$ cat src/rtl/mux_pkg.sv
// Shared definitions for the parametrised mux family: mode encodings and a
// clog2 helper that never returns a zero width.
package mux_pkg;

  localparam logic MODE_AUTO = 1'b0;
  localparam logic MODE_MAN  = 1'b1;

  function automatic int unsigned clog2_min1(input int unsigned v);
    return (v <= 2) ? 1 : $clog2(v);
  endfunction

endpackage

$ cat src/rtl/mux_scan_counter.sv
// Auto-scan channel sequencer: dwell counter plus wrapping channel index,
// zeroed when the owning mux changes mode.
module mux_scan_counter
  import mux_pkg::*;
#(
  parameter int unsigned N_CH  = 4,
  parameter int unsigned DWELL = 1,
  localparam int unsigned SELW = clog2_min1(N_CH)
) (
  input  logic            clk,
  input  logic            rst_n,
  input  logic            step,
  input  logic            restart,
  output logic [SELW-1:0] idx,
  output logic            first
);

  localparam int unsigned DWW = clog2_min1(DWELL + 1);
  localparam logic [SELW-1:0] LAST_IDX = SELW'(N_CH - 1);
  localparam logic [DWW-1:0]  DWELL_W  = DWW'(DWELL);

  logic [SELW-1:0] idx_q, idx_d, idx_cur;
  logic [DWW-1:0]  cnt_q, cnt_d, cnt_cur, cnt_inc;

  // A restart applies to the same load that triggers it, so the current
  // position is overridden combinationally rather than one cycle later.
  always_comb begin
    idx_cur = restart ? '0 : idx_q;
    cnt_cur = restart ? '0 : cnt_q;
    cnt_inc = cnt_cur + DWW'(1);
    idx_d   = idx_cur;
    cnt_d   = cnt_cur;
    if (step) begin
      if (cnt_inc == DWELL_W) begin
        cnt_d = '0;
        idx_d = (idx_cur == LAST_IDX) ? '0 : idx_cur + SELW'(1);
      end else begin
        cnt_d = cnt_inc;
      end
    end
  end

  always_ff @(posedge clk or negedge rst_n) begin
    if (!rst_n) begin
      idx_q <= '0;
      cnt_q <= '0;
    end else begin
      idx_q <= idx_d;
      cnt_q <= cnt_d;
    end
  end

  assign idx   = idx_cur;
  assign first = (idx_cur == '0) && (cnt_cur == '0);

endmodule

$ cat src/rtl/mux_tdm_scanner.sv
// N-channel registered mux with auto TDM scan or manual select, presenting
// one sample at a time on a valid/ready output.
module mux_tdm_scanner
  import mux_pkg::*;
#(
  parameter int unsigned N_CH  = 4,
  parameter int unsigned WIDTH = 8,
  parameter int unsigned DWELL = 1,
  localparam int unsigned SELW = clog2_min1(N_CH)
) (
  input  logic                  clk,
  input  logic                  rst_n,
  input  logic [N_CH*WIDTH-1:0] d,
  input  logic                  en,
  input  logic                  mode,
  input  logic [SELW-1:0]       sel_man,
  output logic [WIDTH-1:0]      y,
  output logic [SELW-1:0]       y_ch,
  output logic                  y_valid,
  input  logic                  y_ready,
  output logic                  frame_start,
  output logic                  sel_err
);

  localparam logic [SELW-1:0] LAST_IDX = SELW'(N_CH - 1);
  localparam logic [SELW:0]   NCH_W    = (SELW + 1)'(N_CH);

  logic [WIDTH-1:0] ch_data [N_CH];

  for (genvar k = 0; k < N_CH; k++) begin : g_unpack
    assign ch_data[k] = d[k*WIDTH +: WIDTH];
  end

  logic            load, auto, restart, step, first, sel_bad, mode_q;
  logic [SELW-1:0] scan_idx, sel;

  assign load    = en && (!y_valid || y_ready);
  assign auto    = (mode == MODE_AUTO);
  // mode_q only moves on loads, so a mode flip during a stall is seen at the
  // first load after it.
  assign restart = load && (mode != mode_q);
  assign step    = load && auto;

  mux_scan_counter #(
    .N_CH  (N_CH),
    .DWELL (DWELL)
  ) u_scan (
    .clk     (clk),
    .rst_n   (rst_n),
    .step    (step),
    .restart (restart),
    .idx     (scan_idx),
    .first   (first)
  );

  always_comb begin
    sel_bad = 1'b0;
    sel     = scan_idx;
    if (!auto) begin
      sel_bad = ({1'b0, sel_man} >= NCH_W);
      sel     = sel_bad ? LAST_IDX : sel_man;
    end
  end

  always_ff @(posedge clk or negedge rst_n) begin
    if (!rst_n) begin
      y           <= '0;
      y_ch        <= '0;
      y_valid     <= 1'b0;
      frame_start <= 1'b0;
      sel_err     <= 1'b0;
      mode_q      <= MODE_AUTO;
    end else if (load) begin
      y           <= ch_data[sel];
      y_ch        <= sel;
      y_valid     <= 1'b1;
      frame_start <= auto && first;
      sel_err     <= sel_bad;
      mode_q      <= mode;
    end else if (y_valid && y_ready) begin
      y_valid <= 1'b0;
    end
  end

endmodule

$ cat config.mk
export PLATFORM = ihp-sg13g2
export DESIGN_NAME = mux_tdm_scanner
export DESIGN_NICKNAME = d
export VERILOG_FILES = /design/src/rtl/mux_pkg.sv /design/src/rtl/mux_scan_counter.sv /design/src/rtl/mux_tdm_scanner.sv
export SDC_FILE = /design/constraint.sdc
export NUM_CORES = 1
export LEC_CHECK = 0
export ABC_AREA = 1
export BUFFER_PORTS_ARGS = -buffer_cell sg13g2_buf_2
export CAP_MARGIN = 15
export CORE_ASPECT_RATIO = 1.25
export CORE_MARGIN = 20
export CORE_UTILIZATION = 38
export CTS_CLUSTER_SIZE = 7
export DETAILED_ROUTE_END_ITERATION = 16
export GPL_ROUTABILITY_DRIVEN = 0
export HOLD_SLACK_MARGIN = 0.06
export PLACE_DENSITY = 0.66
export SETUP_SLACK_MARGIN = 0.02
export SYNTH_ARGS = -nofsm -noshare
export SYNTH_HDL_FRONTEND = slang
export SYNTH_SLANG_ARGS = --single-unit
$ cat constraint.sdc
create_clock -name clk -period 2.5 [get_ports clk]
set_input_delay 0.25 -clock clk [delete_from_list [all_inputs] [get_ports clk]]
set_output_delay 0.25 -clock clk [all_outputs]
set_load 0.02 [all_outputs]
Word level (Yosys, flattened, before mapping)
Cells that the tools add are included.
{"block": "word_totals", "ff_bits": 16, "in_bits": 39, "output_inout_bits": 13, "elab_cells": 37}
{"block": "classes", "addsub": 2, "order_cmp": 1, "eq_ne": 2, "n_mux": 12, "bitwise_logic": 3, "n_reduce_logical": 10}
{"operator": "8-bit binary-select mux with 2-bit select", "count": 1}
{"operator": "8-bit 2-to-1 mux", "count": 2}
{"operator": "2-bit 2-to-1 mux", "count": 5}
{"operator": "1-bit logical AND", "count": 6}
{"operator": "1-bit 2-to-1 mux", "count": 4}
{"operator": "3-bit >= comparator, second input constant", "count": 1}
{"operator": "2-bit NOT with 3-bit output", "count": 1}
{"operator": "2-bit by 1-bit adder with 2-bit output, second input constant", "count": 1}
{"operator": "2-bit equality test, second input constant", "count": 1}
{"operator": "2-bit zero test", "count": 1}
{"operator": "1-bit NOT", "count": 2}
{"operator": "2-bit nonzero test", "count": 1}
{"operator": "1-bit adder, second input constant", "count": 1}
{"operator": "1-bit zero test", "count": 1}
{"operator": "1-bit logical OR", "count": 1}
{"operator": "1-bit != test", "count": 1}

Longest topological paths before layout
Gate-level depths: netlist of the first run.
{"block": "logic_depth", "word_depth": 10, "mapped_depth": 12, "mapped_depth_nobuf": 10}

By module
From an unflattened synthesis of the first run, not the netlist that was laid out.
{"block": "unflattened", "cells_unflattened": 167, "area_unflattened_um2": 2075.7}
{"mod": "mux_tdm_scanner", "instances": 1, "cells_per_inst": 149, "area_per_inst_um2": 1798.1, "seq_area_each_um2": 636.9}
{"mod": "mux_scan_counter", "instances": 1, "cells_per_inst": 18, "area_per_inst_um2": 277.6, "seq_area_each_um2": 147.0}

Worst setup path after synthesis of the first run
Ideal clock, no wire load.
{"block": "synth_timing", "kind": "input to register", "from": "input en", "to": "register y[0]", "setup_ns": 0.117, "t_arrival_ns": 1.003, "t_required_ns": 2.383, "path_slack_ns": 1.379, "cell_stages": 12, "path_buffers": 2, "path_cell_list": "inv_1 -> a21oi_2 -> nand2_2 -> nand3_1 -> buf_2 -> nand2_2 -> buf_4 -> nand2_1 -> nand3_1 -> nand2_1 -> nand2_1 -> nand2_1"}
{"block": "synth_via", "elab_chain_cells": 8}
{"item": "start: declaration", "line_no": "mux_tdm_scanner.sv:14", "text": "input logic en,"}
{"item": "1-bit logical AND (*)", "line_no": "mux_tdm_scanner.sv:37", "text": "assign load = en && (!y_valid || y_ready);"}
{"item": "1-bit logical AND", "line_no": "mux_tdm_scanner.sv:41", "text": "assign restart = load && (mode != mode_q);"}
{"item": "2-bit 2-to-1 mux", "line_no": "mux_scan_counter.sv:28", "text": "idx_cur = restart ? '0 : idx_q;"}
{"item": "2-bit 2-to-1 mux", "line_no": "mux_tdm_scanner.sv:59", "text": "if (!auto) begin"}
{"item": "2-bit NOT with 3-bit output (not written as such)", "line_no": "mux_tdm_scanner.sv:74", "text": "y <= ch_data[sel];"}
{"item": "8-bit binary-select mux with 2-bit select", "line_no": "mux_tdm_scanner.sv:74"}
{"item": "8-bit 2-to-1 mux (not written as such) (2 in series)", "line_no": "mux_tdm_scanner.sv:74"}
{"item": "end signal: assignment", "line_no": "mux_tdm_scanner.sv:74"}
{"item": "end: declaration", "line_no": "mux_tdm_scanner.sv:17", "text": "output logic [WIDTH-1:0] y,"}
Every way passes the cells marked *; elsewhere a longest branch is shown, timed or not. The select of a mux whose other input is x is not followed.
A chain may end at the register's enable or synchronous reset.

Final worst setup path of the first run
{"block": "layout_timing", "from": "register y_valid", "to": "register y[7]"}
{"block": "layout_via", "elab_chain_cells": 10}
{"item": "start: declaration", "line_no": "mux_tdm_scanner.sv:19", "text": "output logic y_valid,"}
{"item": "start signal: assignment", "line_no": "mux_tdm_scanner.sv:69", "text": "y_valid <= 1'b0;"}
{"item": "start signal: assignment", "line_no": "mux_tdm_scanner.sv:76", "text": "y_valid <= 1'b1;"}
{"item": "start signal: assignment", "line_no": "mux_tdm_scanner.sv:81", "text": "y_valid <= 1'b0;"}
{"item": "1-bit zero test (*)", "line_no": "mux_tdm_scanner.sv:37"}
{"item": "1-bit logical OR (*)", "line_no": "mux_tdm_scanner.sv:37"}
{"item": "1-bit logical AND (*)", "line_no": "mux_tdm_scanner.sv:37"}
{"item": "1-bit logical AND", "line_no": "mux_tdm_scanner.sv:41"}
{"item": "2-bit 2-to-1 mux", "line_no": "mux_scan_counter.sv:28"}
{"item": "2-bit 2-to-1 mux", "line_no": "mux_tdm_scanner.sv:59"}
{"item": "2-bit NOT with 3-bit output (not written as such)", "line_no": "mux_tdm_scanner.sv:74"}
{"item": "8-bit binary-select mux with 2-bit select", "line_no": "mux_tdm_scanner.sv:74"}
{"item": "8-bit 2-to-1 mux (not written as such) (2 in series)", "line_no": "mux_tdm_scanner.sv:74"}
Marks and branches as above.

==> results.yml, run 1 <==
critical_path:
  end_kind: "register"
  cp-startpoint: "y_valid"
  path_max_fanout: 8
  start_kind: "register"
  criticalPathCategory: "register to register"
  critPathArrivalTime_ns: 1.44
  regToRegStartpoint: "y_valid"
  worstPathRequired_ns: 2.56
cells_and_area:
  area_growth_pct: 28.7
  layoutNonFillerInstCount: 219
  final_nets: 260
  diodes: 0
  fin_area_um2: 2470
  drive_above_1_share_pct: 27.9
grt:
  grt_max_degree: 9
  grt-ovfl-total: 0
  antenna_found_initial: 0
  grt_pass1_vias: 1205
  grt_pass1_wl_um: 7290
  grtUsageTotal_pct: 5.57
timing:
  max_freq_ghz: 0.725
  drv_fanout: 0
  hold_violations: 0
  period_share_pct: 55.2
  worst_slew_pin_slew_ns: 0.229
  clock_skew_ns: 0.00191
  setup_viol: 0
  fin_crit_ns: 1.38
  finalSetupTns_ns: 0
  slew_headroom_pct: 90.9
  slew_viol_final: 0
  rsz0062_at_grt: "no"
flow_run:
  cap_violations: 0
drt:
  totalWireLength_um: 4760
  ant_nets: 0
  route.vias.total: 1099
  viasPerCell: 5.02
  wire_per_inst_um: 21.7
  dr.pass1.iters: 4
  remaining_drc_errors: 0
  drt_iter0_markers: 77
clock_tree:
  cts_tree: "built"
  cts_setup_buffers: 0
  cts_made_buffers: 5
  clock_latency_ns: 0.18
  cts_buffer_depth: 2
  cts_resized: 0
  cts_hold_buf: 0
  cts_root_buf: "buf_4"
  clk_pin_slew_ns: 0.04
  clock-sinks: 16
  h-tree-depth: 2
synthesis:
  synth-seq-cells: 16
  syn-num-nets: 198
  synth_area_leader_cell: "dfrbpq_1"
  synth_area_um2: 1920
  synth_cells: 159
  seq_area_frac_synth_pct: 40.8
  synth_top_area_share_pct: 40.8
  synth_cell_types: 19
  synth_area_leaders: "dfrbpq_1, nand2_1, nand3_1, inv_1, nand2b_1"
  yosysWarnings: 1
  syn_area_per_cell_um2: 12.1
status:
  outcome: "complete, no violations"
min_path:
  min_path_type: "primary input to register"
  hp-start: "en"
place:
  dp.cells: 214
  port-buffer-count: 50
  placed_cell_area_um2: 2400
  post-dp-hpwl_um: 3960
die:
  dieHeight_um: 120
  taps: 0
  num_io_pins: 52
  dieWidth_um: 104
  dieArea_um2: 12400
  initial_core_util_pct: 40.1
  core_um2: 4790
  row_count: 20
power_and_ir_drop:
  power.density_nw_per_um2: 333
  peakVddDrop_mv: 2.09
  p_leak_nw: 152
final cells by class:
type | count | area, um2
timing repair buffer | 62 | 541
sequential | 16 | 784
clock buffer | 5 | 72.6
fill | 319 | 2320
tie | 1 | 7.26
multi-input combinational | 105 | 902
inverter | 30 | 167
worst max-delay path: stages (launching register included):
cell,delay (ns)
dfrbpq_1,0.20
a21oi_2,0.20
nand2_2,0.12
nand3_1,0.11
buf_1,0.16
buf_1,0.17
nand3_1,0.10
nand3_1,0.06
nand2_1,0.05
nand2_1,0.04
nand2_1,0.05
report_power, final:
group / switching (mW) / internal, mW
combinational: 0.140 / 0.101
clock: 0.0595 / 0.0732
sequential: 0.0209 / 0.429
total: 0.221 / 0.603
through the flow:
| stage | power [mW] | setup slack [ns] | hold slack (ns) | utilization (%) |
|---|---|---|---|---|
| floorplan | 0.602 | 1.38 | 0.256 | - |
| global placement | 0.690 | 1.07 | 0.273 | 50.1 |
| detailed placement | 0.695 | 1.00 | 0.283 | 50.1 |
| CTS | 0.830 | 1.12 | 0.234 | 51.6 |
| global route | 0.867 | 0.985 | 0.229 | 51.6 |
| finish | 0.824 | 1.12 | 0.236 | 51.6 |
worst paths after layout:
kind | end | slack [ns] | cells after the start
hold reg to reg | frame_start | 0.29 | 2
max in group asynchronous | y_valid | 1.76 | 3
min in group asynchronous | frame_start | 0.28 | 1
setup reg to reg | y[7] | 1.12 | 10
setup / recovery | y[7] | 1.12 | 10
hold / removal | y_valid | 0.24 | 2
per-layer routing:
layer,part of all wire [%],up-vias,routed length (um),global-route usage [%]
Metal4,1.6,0,75,0
Metal3,47,12,2240,9.27
Metal2,51,469,2440,13.6
Metal5,0,-,0,0
Metal1,-,618,-,-
layout by cell type (no fill, tap or decap), types with 5 or more instances in the layout:
cell / netlist / layout
buf_2: 2 / 50
nand2_1: 47 / 47
nand3_1: 33 / 33
inv_1: 28 / 28
dfrbpq_1: 16 / 16
buf_1: 4 / 12
nand2b_1: 8 / 8
nor2_1: 5 / 5
buf_4: 1 / 5
cell usage after synthesis (all sizes together):
library cell  number
a21o               1
buf                7
tielo              1
nand2b             8
nand3             33
mux2               1
o21ai              1
inv               30
nand2             49
nor2               5
a21oi              4
xnor2              1
dfrbpq            16
xor2               2
kinds of logic after synthesis:
family / count (synthesis) / share of synthesized area, %
and+or+nand+nor: 95 / 40.1
muxes: 1 / 0.944
DFF: 16 / 40.8
AOI/OAI and AO/OA: 6 / 3.59
other: 1 / 0.378
buffers and inverters: 37 / 11.9
xor gates and xnor gates: 3 / 2.27
flip-flops by register name (all words and copies together) (netlist names):
register,flops
y,8
y_ch,2
frame_start,1
u_scan.cnt_q,1
mode_q,1
y_valid,1
u_scan.idx_q,2
Note: power is estimated with default switching activity, not from simulation.
==> run 2: changes to the inputs <==
ABC_AREA = 0   (was 1)
PLACE_DENSITY = 0.69   (was 0.66)
clock period = 1.18 ns   (was 2.5 ns; I/O delays follow)
==> run 2 against run 1 <==
Critical path depth shrank 3; synthesized cell count shrank 16%; global-route usage rose by 0.19 points; non-clock buffer count increased by 3; clock skew up 0.0037 ns; critical endpoint is now y[5].
==> results.yml, run 2 <==
cells_and_area:
  top_regs: "y (8), u_scan.idx_q (2), y_ch (2)"
  multiInputGateArea_um2: 934
  final_common_cell: "buf_2"
  max_flop_register: "y"
  final_nets: 235
  area.sequential_um2: 784
  area_growth_pct: 27.6
  diodes: 0
  largest_register_ffs: 8
  fin_area_um2: 2430
  n_fill_cell: 304
  final_cell_mix: "buf_2, o21ai_1, a21oi_1, dfrbpq_1"
  drive_above_1_share_pct: 33.0
critical_path:
  path_max_fanout: 7
  worst_path_largest_cell_delay_ns: 0.23
  critPathArrivalTime_ns: 1.14
  crit_chain: "nor2_2 -> a22oi_1 -> buf_2 -> buf_1 -> a221oi_1 -> a21oi_1 -> o21ai_1"
  start_kind: "register"
  cp.depth: 7
  crit_buf_inv: 2
  criticalPathCategory: "register to register"
  end_kind: "register"
  slowest_stage: "dfrbpq_1"
  crit_family: "compound AO/OA/AOI/OAI gates"
  rrSetupSlack_ns: 0.09
  worstPathRequired_ns: 1.23
  r2r_cells: 7
power_and_ir_drop:
  power.density_nw_per_um2: 680
  peakVddDrop_mv: 4.10
  p_leak_nw: 154
grt:
  grt_pass1_vias: 1127
  grt-ovfl-total: 0
  grt_max_degree: 9
  grtUsageTotal_pct: 5.76
  antenna_found_initial: 0
  grt_pass1_wl_um: 7480
drt:
  viasPerCell: 6.00
  drt_iter0_markers: 86
  metal2_length_um: 2670
  remaining_drc_errors: 0
  totalWireLength_um: 5010
  route.vias.total: 1164
  route.metal4.wl_um: 225
  dr.pass1.iters: 4
  ant_nets: 0
  wl_metal3_um: 2110
  wire_per_inst_um: 25.8
clock_tree:
  clock-sinks: 16
  cts_buffer_depth: 2
  cts_tree: "built"
  h-tree-depth: 2
  clock_latency_ns: 0.18
  cts_root_buf: "buf_4"
  cts_hold_buf: 0
  clk_pin_slew_ns: 0.04
  cts_made_buffers: 5
min_path:
  min_path_type: "primary input to asynchronous set/reset pin"
synthesis:
  synth_cells: 134
  seq_area_frac_synth_pct: 41.1
  synth-seq-cells: 16
  synth_cell_types: 23
  syn_area_per_cell_um2: 14.2
  synth_area_leader_cell: "dfrbpq_1"
  synth_top_area_share_pct: 41.1
  synth.most_common_cell: "o21ai_1"
  ys.flop_type: "dfrbpq_1"
  yosysWarnings: 1
  synth_common_cells: "o21ai_1, a21oi_1, dfrbpq_1"
  synth_area_um2: 1910
  synth_area_leaders: "dfrbpq_1, o21ai_1, a21oi_1, a221oi_1, nand2b_1"
  syn-num-nets: 173
timing:
  finalSetupTns_ns: 0
  setup_viol: 0
  slew_headroom_pct: 91.0
  clock_skew_ns: 0.00562
  rsz0062_at_grt: "no"
  max_freq_ghz: 0.918
  slew_viol_final: 0
  period_share_pct: 92.4
  drv_fanout: 0
  worst_slew_pin_slew_ns: 0.226
  fin_crit_ns: 1.09
  hold_violations: 0
die:
  dieHeight_um: 119
  row_count: 20
  num_io_pins: 52
  dieWidth_um: 103
  core_um2: 4750
  dieArea_um2: 12300
  taps: 0
  initial_core_util_pct: 40.2
status:
  outcome: "complete, no violations"
place:
  port-buffer-count: 50
  post-dp-hpwl_um: 4230
  placed_cell_area_um2: 2340
flow_run:
  cap_violations: 0
-- run 2: cell types whose count changed in the layout (fill, tap and decap cells not counted), moves of 10 or more --
cell and change:
nand2_1 -40, nand3_1 -32, o21ai_1 +26, inv_1 -16, a21oi_1 +14, a22oi_1 +10
-- run 2: final cells by class --
cell class | count | area share, %
multi-input cells | 95 | 38.4
flip-flops and latches | 16 | 32.2
repair buffers | 65 | 23.5
clock buffers | 5 | 2.98
inverters | 12 | 2.68
tie cells | 1 | 0.298
-- run 2: report_power, final --
part	internal [mW]	total (mW)	switching, mW
sequential	0.881	0.937	0.0563
clock	0.155	0.281	0.126
combinational	0.184	0.439	0.254
total	1.22	1.66	0.436
-- run 2: timing repair --
action                     CTS  global route
gates resized for setup      0             1
setup buffers                0             3
setup endpoints to repair    0             1
-- run 2: logic make-up (layout without fill, tap and decap cells) --
logic type,Yosys count,after routing,share of synthesized area (%)
simple gates,31,31,14.4
compound gates,63,63,33.6
mux,1,1,0.951
other cells,1,1,0.380
flops,16,16,41.1
buf+inv,22,82,9.60
-- run 2: metrics by stage --
stage / setup WS, ns / total power [mW] / cells / util, % / hold slack, ns
5_1_grt: 0.0447 / 1.73 / 194 / 51.2 / 0.0958
4_1_cts: 0.103 / 1.66 / 191 / 50.7 / 0.101
2_1_floorplan: 0.278 / 1.20 / 134 / - / 0.215
6_report: 0.0903 / 1.66 / 194 / 51.2 / 0.104
3_5_place_dp: 0.0916 / 1.38 / 186 / 49.2 / 0.284
3_3_place_gp: 0.124 / 1.36 / 186 / 49.2 / 0.277
-- run 2: worst paths after layout --
check                                 start           to
min in group clk                         en      y_valid
max in group asynchronous             rst_n         y[4]
worst max-delay path                 mode_q         y[5]
worst min register to register  frame_start  frame_start
worst max register to register       mode_q         y[5]
worst min-delay path                  rst_n      y_valid
-- run 2: routing by layer --
metal   up-vias  share of wire, %  GRT usage (%)
Metal5        -                 0              0
Metal4        0               4.5              0
Metal2      498                53           15.5
Metal1      616                 -              -
Metal3       50                42           8.55
-- run 2: worst register-to-register path: cells and delay by family (launching register included) --
kind | cells | stage delay, ns
simple gates | 1 | 0.08
flops | 1 | 0.23
compound gates | 4 | 0.45
buf+inv | 2 | 0.20
==> run 3: changes to the inputs <==
PLACE_DENSITY = 0.67   (was 0.69)
SYNTH_HIERARCHICAL = 1   (was unset)
clock period = 0.89 ns   (was 1.18 ns; I/O delays follow)
==> run 3 against run 2 <==
The flow now finishes with violations (negative setup slack); sequential share of layout area down 6.6 points; clock skew is 0.0018 ns lower; fmax down 4.9%; critical endpoint is now u_scan/idx_q[1]; synthesized cell count rose by 16%; combinational power is 100% higher; first-iteration DRC count decreased by 9.3%; setup slack worse by 0.35 ns; worst hold slack got worse by 0.021 ns; routed wire length is 11% higher; register-to-register slack got worse by 0.35 ns.
==> results.yml, run 3 <==
cells_and_area:
  max_flop_register: "y"
  largest_register_ffs: 8
  drive_above_1_share_pct: 44.4
  final_common_cell: "buf_2"
  final_cell_mix: "buf_2, buf_1, inv_1, nand2b_1, o21ai_1"
  area_growth_pct: 45.0
  layoutNonFillerInstCount: 239
  fin_area_um2: 3080
  multiInputGateArea_um2: 1180
  area.sequential_um2: 787
  top_regs: "y (8), u_scan/idx_q (2), y_ch (2)"
  final_nets: 277
  n_fill_cell: 322
  diodes: 0
power_and_ir_drop:
  power.density_nw_per_um2: 814
  peakVddDrop_mv: 6.44
  p_leak_nw: 157
critical_path:
  regToRegStartpoint: "y_valid"
  rrSetupSlack_ns: -0.26
  r2r_cells: 9
  path_max_fanout: 4
  worstPathRequired_ns: 0.96
  criticalPathCategory: "register to register"
  critPathArrivalTime_ns: 1.22
  cp-startpoint: "y_valid"
  r2r_end: "u_scan/idx_q[1]"
  end_kind: "register"
  start_kind: "register"
die:
  row_count: 21
  initial_core_util_pct: 40.1
  dieHeight_um: 124
  taps: 0
  core_um2: 5300
  dieWidth_um: 107
  dieArea_um2: 13200
  num_io_pins: 52
min_path:
  hold_depth: 2
  hold-path-endpoint: "y_valid"
  hp-start: "en"
  min_path_type: "primary input to register"
place:
  dp.cells: 223
  post-dp-hpwl_um: 4320
  placed_cell_area_um2: 2670
  port-buffer-count: 50
  dp_slack_ns: -0.305
clock_tree:
  cts_root_buf: "buf_4"
  clock-sinks: 16
  cts_buffer_depth: 2
  clk_pin_slew_ns: 0.04
  clock_latency_ns: 0.18
  cts_tree: "built"
  h-tree-depth: 2
  cts_made_buffers: 5
synthesis:
  synthMuxAreaShare_pct: 2.56
  syn-num-nets: 195
  synth_comb_area_leader: "simple AND/OR/NAND/NOR gates"
  synth_top_area_share_pct: 36.9
  synth-xor-area-share_pct: 0.683
  synth_common_cells: "inv_1, nand2b_1, nor2_1"
  synth-seq-cells: 16
  seq_area_frac_synth_pct: 36.9
  synth-simple-area-share_pct: 24.8
  synth_area_leader_cell: "dfrbpq_1"
  synth_area_um2: 2120
  synth_cell_types: 26
  synth_compound_area_share_pct: 21.0
  ys.flop_type: "dfrbpq_1"
  yosysWarnings: 4
  syn_area_per_cell_um2: 13.6
  synth_area_leaders: "dfrbpq_1, a22oi_1, nand2b_1, o21ai_1, nor2_1"
  synth_cells: 156
timing:
  worst_slew_pin_slew_ns: 0.193
  drv_fanout: 0
  clock_skew_ns: 0.00384
  period_share_pct: 129
  setup_slack_ns: -0.256
  hold_violations: 0
  setup_viol: 14
  rsz0062_at_grt: "yes"
  fin_crit_ns: 1.15
  max_freq_ghz: 0.872
  slew_headroom_pct: 92.3
  finalSetupTns_ns: -2.63
  slew_viol_final: 0
status:
  violations: "negative setup slack"
  outcome: "complete, but fails checks"
grt:
  grt_max_degree: 9
  antenna_found_initial: 0
  grt_pass1_vias: 1279
  grt-ovfl-total: 0
  grt_pass1_wl_um: 8070
  grtUsageTotal_pct: 5.59
drt:
  ant_nets: 0
  remaining_drc_errors: 0
  drt_iter0_markers: 78
  totalWireLength_um: 5550
  wire_per_inst_um: 23.2
  viasPerCell: 5.52
  dr.pass1.iters: 4
  route.vias.total: 1320
flow_run:
  cap_violations: 0
==> run 3: changes by cell type after synthesis, sizes merged, moves of 2 or more <==
cell / change
a21oi: -6
a221oi: -9
a22oi: +6
and2: -2
inv: +7
mux2: +2
nand2: -6
nand2b: +7
nor2: +16
nor2b: +3
nor3: +11
o21ai: -9
==> run 3: worst max-delay path: stages (launching register included) <==
cell,delay [ns]
dfrbpq_2,0.18
nand2b_1,0.06
nand2_2,0.08
buf_1,0.08
buf_2,0.08
buf_8,0.08
nor2_2,0.07
nand3b_1,0.16
nor3_1,0.15
a21o_1,0.10
==> run 3: final cells by class <==
class | count | area share (%)
Sequential cell | 16 | 25.6
Timing Repair Buffer | 86 | 29.5
Tie cell | 1 | 0.236
Clock buffer | 8 | 3.06
Multi-Input combinational cell | 109 | 38.3
Inverter | 19 | 3.36
==> run 3: layer usage <==
| metal | up-vias | global-route usage (%) | wire, um |
|---|---|---|---|
| Metal5 | - | 0 | 0 |
| Metal4 | 0 | 0 | 138 |
| Metal3 | 28 | 8.21 | 2230 |
| Metal2 | 596 | 14.8 | 3180 |
| Metal1 | 696 | - | - |
==> run 3: power by group <==
group | internal [mW] | total, mW | switching (mW)
combinational | 0.437 | 0.896 | 0.459
sequential | 1.15 | 1.20 | 0.0494
clock | 0.243 | 0.410 | 0.166
total | 1.83 | 2.51 | 0.675
==> run 3: kinds of logic after synthesis <==
group	count (synthesis)
AND/OR/NAND/NOR	60
AO/OA/AOI/OAI	45
buffers and inverters	30
flip-flops	16
multiplexers	3
XOR/XNOR	1
other	1
==> run 3: timing repair <==
item                       CTS  global route
setup buffers                4             6
hold endpoints to repair     0             0
gates resized for setup     22            25
hold buffers                 0             0
setup endpoints to repair   14            15
pin swaps                    1            14
==> run 3: worst max-delay path by stage <==
stage | to | slack [ns] | cells past startpoint
after floorplan | y[0] | -0.39 | 12
after global placement | y[1] | -0.27 | 9
after detailed placement | y[4] | -0.30 | 9
after CTS | y[7] | -0.22 | 10
after global routing | y[1] | -0.31 | 9
final | u_scan/idx_q[1] | -0.26 | 9
==> run 3: per-stage QoR <==
| step | power, mW | utilization, % | hold slack, ns |
|---|---|---|---|
| final | 2.51 | 58.2 | 0.0824 |
| after global routing | 2.63 | 58.2 | 0.0851 |
| after CTS | 2.44 | 54.6 | 0.0804 |
| after detailed placement | 1.95 | 50.5 | 0.269 |
| after global placement | 1.94 | 50.5 | 0.263 |
| after floorplan | 1.70 | - | 0.186 |
